### config.mk
export PLATFORM = ihp-sg13g2
export DESIGN_NAME = pc_seq_ctrl
export DESIGN_NICKNAME = d
export VERILOG_FILES = /design/src/rtl/pc_seq_ctrl.sv
export SDC_FILE = /design/constraint.sdc
export NUM_CORES = 1
export LEC_CHECK = 0
export BUFFER_PORTS_ARGS = -buffer_cell sg13g2_buf_2
export CORE_AREA = 35 35 98 101
export CTS_BUF_LIST = sg13g2_buf_4 sg13g2_buf_8 sg13g2_buf_16
export CTS_CLUSTER_SIZE = 8
export DETAILED_ROUTE_END_ITERATION = 6
export DIE_AREA = 0 0 133 136
export GPL_TIMING_DRIVEN = 0
export PLACE_DENSITY = 0.81
export SLEW_MARGIN = 5
export SYNTH_ARGS = -nofsm -noshare
export SYNTH_HDL_FRONTEND = slang
export SYNTH_SLANG_ARGS = --single-unit
### constraint.sdc
create_clock -name clk -period 1.1 [get_ports clk]
set_clock_uncertainty 0.15 [all_clocks]
set_input_delay 0.22 -clock clk [delete_from_list [all_inputs] [get_ports clk]]
set_output_delay 0.22 -clock clk [all_outputs]
set_load 0.05 [all_outputs]
### src/rtl/pc_seq_ctrl.sv
// pc_seq_ctrl: multi-cycle FETCH/INC/EXEC sequencer that drives PC load enable and ALU operand selects.
// Interrupt entry (irq/irq_ack ports, IRQ state) is compiled in only when PC_SEQ_IRQ_EN is defined.
module pc_seq_ctrl #(
    parameter logic [15:0] IRQ_VECTOR = 16'h0004,
    parameter logic [3:0]  OPC_BRANCH = 4'hC,
    parameter logic [3:0]  OPC_HALT   = 4'hF
) (
    input  logic        clk,
    input  logic        reset,
`ifdef PC_SEQ_IRQ_EN
    input  logic        irq,
    output logic        irq_ack,
`endif
    input  logic        mem_ack,
    input  logic [15:0] mem_rdata,
    input  logic        branch_taken,
    output logic        mem_req,
    output logic [15:0] ir,
    output logic [1:0]  alu_a_sel,
    output logic [1:0]  alu_b_sel,
    output logic [15:0] imm,
    output logic        pc_en,
    output logic        rf_we,
    output logic        halted,
    output logic [2:0]  state
);
    typedef enum logic [2:0] {
        S_IDLE  = 3'd0,
        S_FETCH = 3'd1,
        S_INC   = 3'd2,
        S_EXEC  = 3'd3,
        S_IRQ   = 3'd4,
        S_HALT  = 3'd7
    } state_t;

    state_t      state_q, state_d;
    logic [15:0] ir_q, ir_d;
    logic        irq_pend;
    logic [3:0]  opc;

`ifdef PC_SEQ_IRQ_EN
    localparam bit IRQ_EN = 1'b1;
    assign irq_pend = irq;
    assign irq_ack  = (state_q == S_IRQ);
`else
    localparam bit IRQ_EN = 1'b0;
    assign irq_pend = 1'b0;
`endif

    assign opc   = ir_q[15:12];
    assign ir    = ir_q;
    assign state = state_q;
    assign imm   = (IRQ_EN && state_q == S_IRQ) ? IRQ_VECTOR : {{8{ir_q[7]}}, ir_q[7:0]};

    always_ff @(posedge clk or negedge reset) begin
        if (!reset) begin
            state_q <= S_IDLE;
            ir_q    <= '0;
        end else begin
            state_q <= state_d;
            ir_q    <= ir_d;
        end
    end

    // irq is only looked at when leaving IDLE or EXEC, so an instruction is never split.
    always_comb begin
        state_d   = S_IDLE;
        ir_d      = ir_q;
        mem_req   = 1'b0;
        alu_a_sel = 2'd0;
        alu_b_sel = 2'd0;
        pc_en     = 1'b0;
        rf_we     = 1'b0;
        halted    = 1'b0;
        case (state_q)
            S_IDLE:  state_d = irq_pend ? S_IRQ : S_FETCH;
            S_FETCH: begin
                mem_req = 1'b1;
                ir_d    = mem_ack ? mem_rdata : ir_q;
                state_d = mem_ack ? S_INC : S_FETCH;
            end
            S_INC: begin
                alu_a_sel = 2'd1;
                alu_b_sel = 2'd1;
                pc_en     = 1'b1;
                state_d   = S_EXEC;
            end
            S_EXEC: begin
                if (opc == OPC_BRANCH) begin
                    alu_a_sel = 2'd1;
                    alu_b_sel = 2'd2;
                    pc_en     = branch_taken;
                end else if (opc != OPC_HALT) begin
                    rf_we = 1'b1;
                end
                state_d = (opc == OPC_HALT) ? S_HALT : irq_pend ? S_IRQ : S_FETCH;
            end
            S_IRQ: begin
                if (IRQ_EN) begin
                    alu_a_sel = 2'd2;
                    alu_b_sel = 2'd2;
                    pc_en     = 1'b1;
                    state_d   = S_FETCH;
                end
            end
            S_HALT: begin
                halted  = 1'b1;
                state_d = S_HALT;
            end
            default: state_d = S_IDLE;
        endcase
    end
endmodule
==> results of run 1 <==
power by group through the flow:
stage / combinational [mW] / clock, mW / sequential [mW]
5_1_grt: 3.30 / 0.365 / 1.63
6_report: 3.16 / 0.335 / 1.61
3_5_place_dp: 2.62 / 0 / 1.60
4_1_cts: 3.00 / 0.343 / 1.58
3_3_place_gp: 2.53 / 0 / 1.61
2_1_floorplan: 1.26 / 0 / 2.14
kinds of logic after synthesis:
group                  Yosys count  share of synthesized area [%]
AND/OR/NAND/NOR                 20                          11.31
buffers and inverters           20                          9.742
AO/OA/AOI/OAI                    4                          2.464
other                            1                         0.4479
multiplexers                    16                          18.59
flip-flops                      19                          57.45
layer usage:
metal | GRT usage (%) | vias up
Metal1 | - | 464
Metal2 | 12.40 | 385
Metal3 | 5.237 | 18
Metal4 | 0 | 0
Metal5 | 0 | -
state kept, by name, summed over array words and instances, names as in the netlist:
signal  count
state       3
ir         16
critical path: stages (launching register included):
cell      delay (ns)
dfrbpq_2        0.20
nand2_2         0.07
or3_1           0.17
nor3_2          0.11
buf_8           0.12
stage by stage:
stage / TNS, ns / hold slack, ns / cell area [sq um]
after floorplan: -0.2862 / 0.1670 / 1669
after global placement: 0 / 0.1580 / 2223
after detailed placement: -1.927 / 0.1607 / 2273
after CTS: -0.5864 / 0.06416 / 2680
after global routing: -1.173 / 0.05516 / 2796
final: -0.5129 / 0.07167 / 2796
area by class of cell:
class | instances | area, sq um
sequential | 19 | 945.3
multi-input combinational | 40 | 580.6
fill | 166 | 1007
timing repair buffer | 89 | 1014
clock inverter | 3 | 16.33
clock buffer | 5 | 72.58
inverter | 2 | 12.70
buffer | 18 | 147.0
tie | 1 | 7.258
placed cells by master (no fill, tap or decap):
master,instances
a21o_2,1
a21oi_1,1
a21oi_2,1
and2_1,1
and2_2,1
and4_1,1
buf_1,34
buf_16,1
buf_2,54
buf_4,10
buf_8,13
dfrbpq_1,11
dfrbpq_2,8
inv_1,4
inv_2,1
mux2_1,10
mux2_2,6
nand2_2,3
nand2b_2,1
nor2_1,3
nor2_2,4
nor3_1,2
nor3_2,2
nor4_2,1
o21ai_1,1
or3_1,1
tielo,1
final timing paths:
path,depth (start not counted),slack (ns),from,to
setup / recovery,4,-0.13,ir[14],alu_b_sel[1]
hold / removal,2,0.07,mem_rdata[10],ir[10]
setup reg to reg,7,0,state[2],ir[4]
hold reg to reg,1,0.17,ir[10],ir[10]
max in group asynchronous,3,0.30,reset,ir[14]
min in group asynchronous,2,0.20,reset,state[2]
repair_timing:
action	4_1_cts	5_1_grt
pin swaps	10	9
setup buffers	18	5
gates resized for setup	31	17
endpoints found under the setup margin	23	29
hold endpoints to repair	0	0
hold buffers	0	0
==> impl_metrics.csv, run 1 <==
group,metric,value,unit
status,outcome,"finished, violations left",
status,failed_checks,"negative setup slack",
detailed_routing,vias,867,
timing,post_route_fraction_of_the_period_consumed_by_the_critical_path,111.8,%
detailed_routing,wirelength,5.885,mm
clock_tree,ctsRootBufferMaster,"buf_4",
die,rows,16,
synthesis,syn-mean-instance-area,20.25,sq um
place,gp_congestion,0.5386,
setup_path,worst-setup-path-type,"reg -> out",
finish,finish.net_count,196,
timing,postLayoutSetupSlackWorst,-0.1302,ns
grt,grt_first_pass_wirelength,7.660,mm
finish,antenna_cells,0,
clock_tree,cts_max_level,2,
die,die_area,0.01809,sq mm
detailed_routing,vias_per_cell,4.898,
die,initial_core_util,42.60,%
detailed_routing,metal2_routed_length,3.668,mm
finish,post_layout_cell_count,177,
clock_tree,clk_pin_slew_worst_paths,0.04,ns
synthesis,synth-seq-cells,19,
synthesis,synth_largest_type_area_fraction,57.45,%
power,total_switching_power,2.232,mW
grt,global_route.overflow_total,0,
grt,grt_use_total,4.190,%
die,chipWidth,133,um
synthesis,synth_top_flop_cell,"dfrbpq_1",
setup_path,critical_path_arrival,0.86,ns
detailed_routing,remaining_drc_errors,0,
setup_path,critical_path.startpoint_type,"flip-flop",
power,cellLeakagePower,92.72,nW
clock_tree,cts_buffers,5,
die,fp.dieH,136,um
detailed_routing,wire_per_inst,33.25,um
timing,drv_fanout,0,
power,switching_share_of_total_power,43.78,%
power,cellPowerDensity,1823,mW/mm^2
grt,grt_antenna_before_repair,0,
clock_tree,tritoncts,"done",
synthesis,synth.net_count,100,
power,cell_internal_pwr,2.866,mW
timing,grt_setup_unrepaired,"true",
finish,final_layout_size_suffix_gt1_share,60.45,%
timing,final_hold_viol_count,0,
timing,timing_max_transition_violations_final,0,
timing,timing.final.setup_violations,8,
detailed_routing,drt-pass1-iter-count,4,
place,dp_hpwl,4.356,mm
synthesis,synth.largest_area_cell,"dfrbpq_1",
timing,fmax,812.9,MHz
setup_path,crit_path_max_fanout,3,
synthesis,ys_seq_area_share,57.45,%
synthesis,post_synth_num_cell_types,21,
timing,relSlewSlack,90.58,%
finish,utilization,73.52,%
detailed_routing,metal3WireLength,2.040,mm
die,well_tap_cell_count,0,
power,combinationalPowerShare,61.9,%
die,core_area,0.003803,sq mm
run,maxCapViolations,0,
detailed_routing,detail_route_antenna_nets,0,
timing,worstMarginPinSlew,0.2362,ns
clock_tree,insertion_delay,0.18,ns
power,max-vdd-ir-drop,12.77,mV
synthesis,synth_area_leaders,"dfrbpq_1, mux2_1, buf_1",
die,io_pins,63,
grt,grt_max_degree,9,
synthesis,post_synth_most_frequent_cells,"dfrbpq_1, buf_1, mux2_1",
synthesis,yosys_warnings,1,
place,place_worst_setup_slack,-0.2398,ns
synthesis,post-synth-top-count-cell,"dfrbpq_1",
timing,min_period,1.230,ns
synthesis,syn-instance-count,80,
place,dp.cells,148,
place,port_buffers,61,
detailed_routing,detailroute.wirelength.metal4,177,um
clock_tree,clock_sink_count,19,
power,proportion_of_power_drawn_by_flip_flops_and_latches,31.5,%
power,share_clk_of_total_power,6.6,%
synthesis,synthesis.area,0.001620,sq mm
detailed_routing,top_layer_used,"Metal4",
hold_path,hp-class,"in -> reg",
finish,area_delta_synth_final,72.56,%
setup_path,timing.critical_path.required,0.73,ns
detailed_routing,drt_iter0_drc,46,
power,design_power_total,5.098,mW
setup_path,worst_setup_path_end_kind,"output port",
clock_tree,cts-root-to-sink-buffers,2,
grt,number_of_global_route_vias_before_repair,856,
No activity file was read; power rests on OpenSTA's default activity.
==> inputs of run 2 (changes only) <==
Settings changed: CELL_PAD_IN_SITES_DETAIL_PLACEMENT from default to 1, CELL_PAD_IN_SITES_GLOBAL_PLACEMENT from default to 1, CORE_AREA 35 35 98 101 to default, CORE_MARGIN from default to 35, CORE_UTILIZATION from default to 33, DIE_AREA 0 0 133 136 to default, PLACE_DENSITY 0.81 to 0.84.
==> run 2 against run 1 <==
The run still ends with negative setup slack unresolved. Clock power up 1%. Total power fell by 0.39%. Flip-flop and latch count unchanged. Non-clock buffer count is the same. Sequential share of layout area increased by 0.51 points. Critical path depth is 1 lower. Combinational power about the same. Cell count is the same. Largest cell class unchanged. Highest routed layer unchanged.
==> impl_metrics.csv, run 2 (synthesis gave the netlist of run 1 again) <==
group,metric,value,unit
setup_path,worst_path_max_delay_cell,"dfrbpq_2",
grt,global_route.overflow_total,0,
die,fp.dieH,140.1,um
timing,final_hold_viol_count,0,
place,port_buffers,61,
detailed_routing,remaining_drc_errors,0,
setup_path,timing.critical_path.required,0.73,ns
place,dp.cells,147,
place,gp_congestion,0.5574,
timing,relSlewSlack,91.31,%
clock_tree,tritoncts,"done",
clock_tree,cts_hold_buffers,0,
timing,timing_max_transition_violations_final,0,
power,design_power_total,5.079,mW
place,placedInstanceArea,0.002266,sq mm
timing,drv_fanout,0,
grt,number_of_global_route_vias_before_repair,964,
timing,grt_setup_unrepaired,"true",
finish,area_delta_synth_final,69.99,%
clock_tree,insertion_delay,0.19,ns
detailed_routing,vias_per_cell,4.853,
setup_path,rr_startpoint,"state[0]",
setup_path,worst-setup-path-type,"reg -> out",
setup_path,worst_r2r_path_cells,6,
die,core_area,0.004473,sq mm
power,cellPowerDensity,1844,mW/mm^2
clock_tree,ctsRootBufferMaster,"buf_4",
die,chipWidth,140.1,um
timing,post_route_fraction_of_the_period_consumed_by_the_critical_path,115.0,%
finish,layout.filler_cells,311,
power,cellLeakagePower,112.6,nW
finish,post_layout_cell_count,177,
timing,fin_worst_hold_slack,0.06876,ns
finish,final_layout_size_suffix_gt1_share,59.32,%
timing,fin_setup_tns,-0.6542,ns
clock_tree,clock_sink_count,19,
die,initial_core_util,36.23,%
grt,grt_max_degree,9,
hold_path,worstHoldStart,"mem_rdata[6]",
setup_path,worst_setup_path_end_kind,"output port",
hold_path,hp-class,"in -> reg",
detailed_routing,vias,859,
setup_path,crit_path_max_fanout,5,
setup_path,critPathMaxStageDelay,0.21,ns
setup_path,critical_path.startpoint_type,"flip-flop",
detailed_routing,detail_route_antenna_nets,0,
finish,finish.net_count,196,
timing,timing.final.setup_violations,7,
hold_path,min_delay_path_depth,2,
grt,grt_first_pass_wirelength,8.028,mm
power,max-vdd-ir-drop,8.544,mV
finish,antenna_cells,0,
die,io_pins,63,
clock_tree,cts_max_level,2,
detailed_routing,wirelength,6.005,mm
finish,mostFrequentLayoutCell,"buf_2",
detailed_routing,drt-pass1-iter-count,4,
clock_tree,clk_pin_slew_worst_paths,0.04,ns
finish,design_area,0.002754,sq mm
timing,worstMarginPinSlew,0.2178,ns
setup_path,worstPathCellList,"and4_1 > nor4_2 > buf_8",
setup_path,critical_path_arrival,0.89,ns
finish,utilization,61.58,%
grt,grt_antenna_before_repair,0,
place,dp_hpwl,4.711,mm
finish,layout_common_cells,"buf_2, buf_1, buf_4",
detailed_routing,drt_iter0_drc,25,
die,die_area,0.01962,sq mm
place,place_worst_setup_slack,-0.2892,ns
detailed_routing,wire_per_inst,33.93,um
status,outcome,"finished, violations left",
status,failed_checks,"negative setup slack",
timing,postLayoutSetupSlackWorst,-0.1646,ns
die,rows,17,
clock_tree,cts_buffers,5,
timing,fmax,790.8,MHz
timing,min_period,1.265,ns
run,maxCapViolations,0,
finish,largest_register_ffs,16,
grt,grt_use_total,3.988,%
die,well_tap_cell_count,0,
setup_path,regToRegEndpoint,"state[1]",
setup_path,worst-r2r-setup-slack,0.04,ns
clock_tree,cts-root-to-sink-buffers,2,
hold_path,hold_path_end,"ir[6]",
-- run 2: metal layers --
layer   GRT usage (%)  wire (um)
Metal4              0         27
Metal5              0          0
Metal2          9.666       3371
Metal3          6.595       2605
-- run 2: how the worst max path moves through the flow --
stage	endpoint	from
2_1_floorplan	pc_en	state[2]
3_3_place_gp	ir[7]	mem_ack
3_5_place_dp	ir[10]	state[2]
4_1_cts	pc_en	state[2]
5_1_grt	pc_en	ir[15]
6_report	rf_we	ir[12]
-- run 2: worst max-delay path: cells and delay by family (launching register included) --
kind	cells	cell delay [ns]
buf+inv	1	0.14
flops	1	0.21
simple gates	2	0.36
-- run 2: cell type report --
class / instances / area [sq um] / area share [%]
timing repair buffer: 89 / 981.6 / 35.64
tie: 1 / 7.258 / 0.2635
clock inverter: 3 / 16.33 / 0.5929
buffer: 18 / 147.0 / 5.336
clock buffer: 5 / 72.58 / 2.635
inverter: 2 / 12.70 / 0.4611
sequential: 19 / 945.3 / 34.32
multi-input combinational: 40 / 571.5 / 20.75
-- run 2: report_power, final --
part,switching [mW],total (mW),internal (mW)
registers,0.171,1.59,1.42
logic,1.90,3.15,1.25
clock network,0.165,0.340,0.175
total,2.23,5.08,2.84
-- run 2: repair_timing --
item | 4_1_cts | 5_1_grt
endpoints found under the setup margin | 24 | 27
resized for setup | 34 | 5
endpoints found under the hold margin | 0 | 0
pin swaps | 8 | 8
setup buffers | 17 | 7
==> inputs of run 3 (changes only) <==
Settings changed: ABC_AREA from default to 1, CORE_UTILIZATION 33 to 32.
==> run 3 against run 2 <==
Flip-flop and latch count unchanged. Routed wire length grew 28%. Combinational power decreased by 4%. Sequential power about the same. Worst hold slack got worse by 0.032 ns. Setup slack gained 0.040 ns. Critical path depth is 2 higher. The run still ends with negative setup slack unresolved. Highest routed layer unchanged. Critical path type unchanged. Sequential share of layout area shrank 4.0 points. Clock-buffer cell count did not move.
==> impl_metrics.csv, run 3 <==
group,metric,value,unit
power,combinationalPowerShare,61.2,%
grt,grt_use_total,4.412,%
power,cellLeakagePower,120.7,nW
place,dp_hpwl,5.100,mm
finish,post_layout_cell_count,220,
finish,final_layout_size_suffix_gt1_share,66.82,%
power,max-vdd-ir-drop,13.75,mV
die,fp.dieH,143.0,um
detailed_routing,wire_per_inst,35.05,um
clock_tree,cts-root-to-sink-buffers,2,
finish,design_area,0.003114,sq mm
setup_path,crit_path_max_fanout,4,
power,share_clk_of_total_power,7.1,%
clock_tree,clk_pin_slew_worst_paths,0.05,ns
setup_path,critical_path.startpoint_type,"flip-flop",
setup_path,worst_setup_path_end_kind,"output port",
synthesis,syn-instance-count,119,
place,port_buffers,61,
die,io_pins,63,
die,chipWidth,143.0,um
power,total_switching_power,2.276,mW
setup_path,rr_startpoint,"state[2]",
status,outcome,"finished, violations left",
die,rows,18,
finish,layout.filler_cells,345,
grt,grt_antenna_before_repair,0,
grt,global_route.overflow_total,0,
finish,finish.net_count,239,
synthesis,synth_comb_area_leader,"simple AND/OR/NAND/NOR gates",
synthesis,synth-seq-cells,19,
setup_path,crit_start,"state[2]",
synthesis,post_synth_and_or_nand_nor_area_fraction,30.92,%
synthesis,synth_largest_type_area_fraction,54.52,%
grt,number_of_global_route_vias_before_repair,1081,
synthesis,synthesis.area,0.001707,sq mm
synthesis,synth_mux_area_share,0,%
synthesis,syn-mean-instance-area,14.35,sq um
timing,fin_setup_tns,-0.8538,ns
finish,area_delta_synth_final,82.36,%
power,proportion_of_power_drawn_by_flip_flops_and_latches,31.7,%
die,die_area,0.02046,sq mm
detailed_routing,remaining_drc_errors,0,
timing,worstMarginPinSlew,0.2466,ns
clock_tree,ctsRootBufferMaster,"buf_4",
timing,final_hold_viol_count,0,
timing,timing_max_transition_violations_final,0,
synthesis,ys_seq_area_share,54.52,%
status,failed_checks,"negative setup slack",
synthesis,post_synth_most_frequent_cells,"nand2_1, dfrbpq_1, buf_1",
run,maxCapViolations,0,
finish,antenna_cells,0,
place,placedInstanceArea,0.002368,sq mm
timing,post_route_fraction_of_the_period_consumed_by_the_critical_path,111.3,%
setup_path,worstPathCellList,"inv_4 > nand3_1 > buf_2 > nand2_2 > buf_8",
synthesis,yosys_warnings,1,
timing,timing.final.setup_violations,19,
finish,mostFrequentLayoutCell,"buf_2",
setup_path,critPathBufInv,3,
synthesis,synth_area_leaders,"dfrbpq_1, nand2_1, buf_1",
synthesis,synthXorXnorAreaFrac,0,%
detailed_routing,drt_iter0_drc,57,
setup_path,critPathMaxStageDelay,0.22,ns
timing,drv_fanout,0,
timing,relSlewSlack,90.17,%
die,initial_core_util,34.39,%
setup_path,timing.critical_path.required,0.73,ns
timing,postLayoutSetupSlackWorst,-0.1242,ns
grt,grt_first_pass_wirelength,9.172,mm
finish,largest_register_ffs,16,
hold_path,hp-class,"in -> reg",
clock_tree,cts_buffers,5,
synthesis,post_synth_num_cell_types,19,
setup_path,cp_top_family,"buffers and inverters",
setup_path,worst_path_max_delay_cell,"dfrbpq_2",
timing,fmax,816.9,MHz
detailed_routing,vias_per_cell,5.195,
die,core_area,0.004964,sq mm
synthesis,synth.largest_area_cell,"dfrbpq_1",
hold_path,worstHoldStart,"mem_rdata[9]",
detailed_routing,drt-pass1-iter-count,4,
power,cellPowerDensity,1589,mW/mm^2
detailed_routing,detail_route_antenna_nets,0,
die,well_tap_cell_count,0,
timing,grt_setup_unrepaired,"true",
synthesis,synth_top_flop_cell,"dfrbpq_1",
setup_path,critical_path_arrival,0.85,ns
timing,min_period,1.224,ns
synthesis,post-synth-top-count-cell,"nand2_1",
synthesis,synth-compound-area-share,1.807,%
clock_tree,clock_sink_count,19,
power,cell_internal_pwr,2.671,mW
clock_tree,cts_hold_buffers,0,
power,switching_share_of_total_power,46.00,%
detailed_routing,wirelength,7.710,mm
clock_tree,tritoncts,"done",
detailed_routing,vias,1143,
synthesis,synth.net_count,139,
finish,layout_common_cells,"buf_2, nand2_2, buf_1",
finish,utilization,62.72,%
clock_tree,insertion_delay,0.19,ns
setup_path,worst-setup-path-type,"reg -> out",
place,dp.cells,187,
clock_tree,cts_max_level,2,
grt,grt_max_degree,9,
place,gp_congestion,0.5328,
run 3: cell count changes in the layout (fill, tap and decap cells not counted), moves of 2 or more:
cell and change:
nand2_1 +14, nand3_1 +2, nor2_1 -3, nor3_1 -2, nand2_2 +39, buf_8 +6
inv_1 +3, inv_2 +3, mux2_2 -6, mux2_1 -10, buf_4 -3
run 3: worst paths after layout:
kind	slack, ns	depth (start not counted)	endpoint
max in group asynchronous	0.28	3	state[0]
max	-0.12	5	pc_en
max reg2reg	-0.06	9	ir[5]
min reg2reg	0.14	2	ir[9]
min	0.04	3	ir[9]
min in group asynchronous	0.20	2	ir[15]
run 3: final cells by class:
type	count	area (sq um)	share of cell area, %
Tie cell	1	7.258	0.2331
Buffer	19	170.6	5.478
Timing Repair Buffer	93	1109	35.61
Clock buffer	5	72.58	2.331
Inverter	9	61.69	1.981
Clock inverter	3	16.33	0.5245
Multi-Input combinational cell	71	731.2	23.48
Sequential cell	19	945.3	30.36
run 3: logic make-up after synthesis:
logic type             count (synthesis)
AO/OA/AOI/OAI                          3
other                                  1
AND/OR/NAND/NOR                       68
flip-flops                            19
buffers and inverters                 28
run 3: timing repair:
item	4_1_cts	5_1_grt
pin swaps	11	12
setup buffers	19	9
gates resized for setup	31	59
setup endpoints to repair	23	32
run 3: power groups by stage:
stage | logic [mW] | clock network (mW) | registers [mW]
2_1_floorplan | 1.06 | 0 | 2.02
3_3_place_gp | 2.23 | 0 | 1.53
3_5_place_dp | 2.33 | 0 | 1.53
4_1_cts | 2.61 | 0.344 | 1.52
5_1_grt | 3.19 | 0.383 | 1.59
6_report | 3.03 | 0.351 | 1.57
run 3: worst reg2reg max path: stages (launching register included):
cell and delay (ns):
dfrbpq_2 0.22, inv_4 0.04, buf_8 0.07, nand2_2 0.06
nor2_2 0.11, nand2_2 0.10, buf_2 0.10, buf_8 0.09
nand2_1 0.05, nand2_2 0.06
run 3: through the flow:
step	setup slack, ns	total power, mW	hold WS (ns)
2_1_floorplan	-0.08853	3.074	0.1663
3_3_place_gp	-0.02510	3.760	0.1256
3_5_place_dp	-0.2363	3.857	0.1298
4_1_cts	-0.1034	4.474	0.03776
5_1_grt	-0.1914	5.155	0.03501
6_report	-0.1242	4.947	0.03680
run 3: per-layer routing:
| metal | wire length [um] | global-route usage [%] |
|---|---|---|
| Metal2 | 5196 | 13.74 |
| Metal3 | 2328 | 4.910 |
| Metal4 | 185 | 0 |
| Metal5 | 0 | 0 |
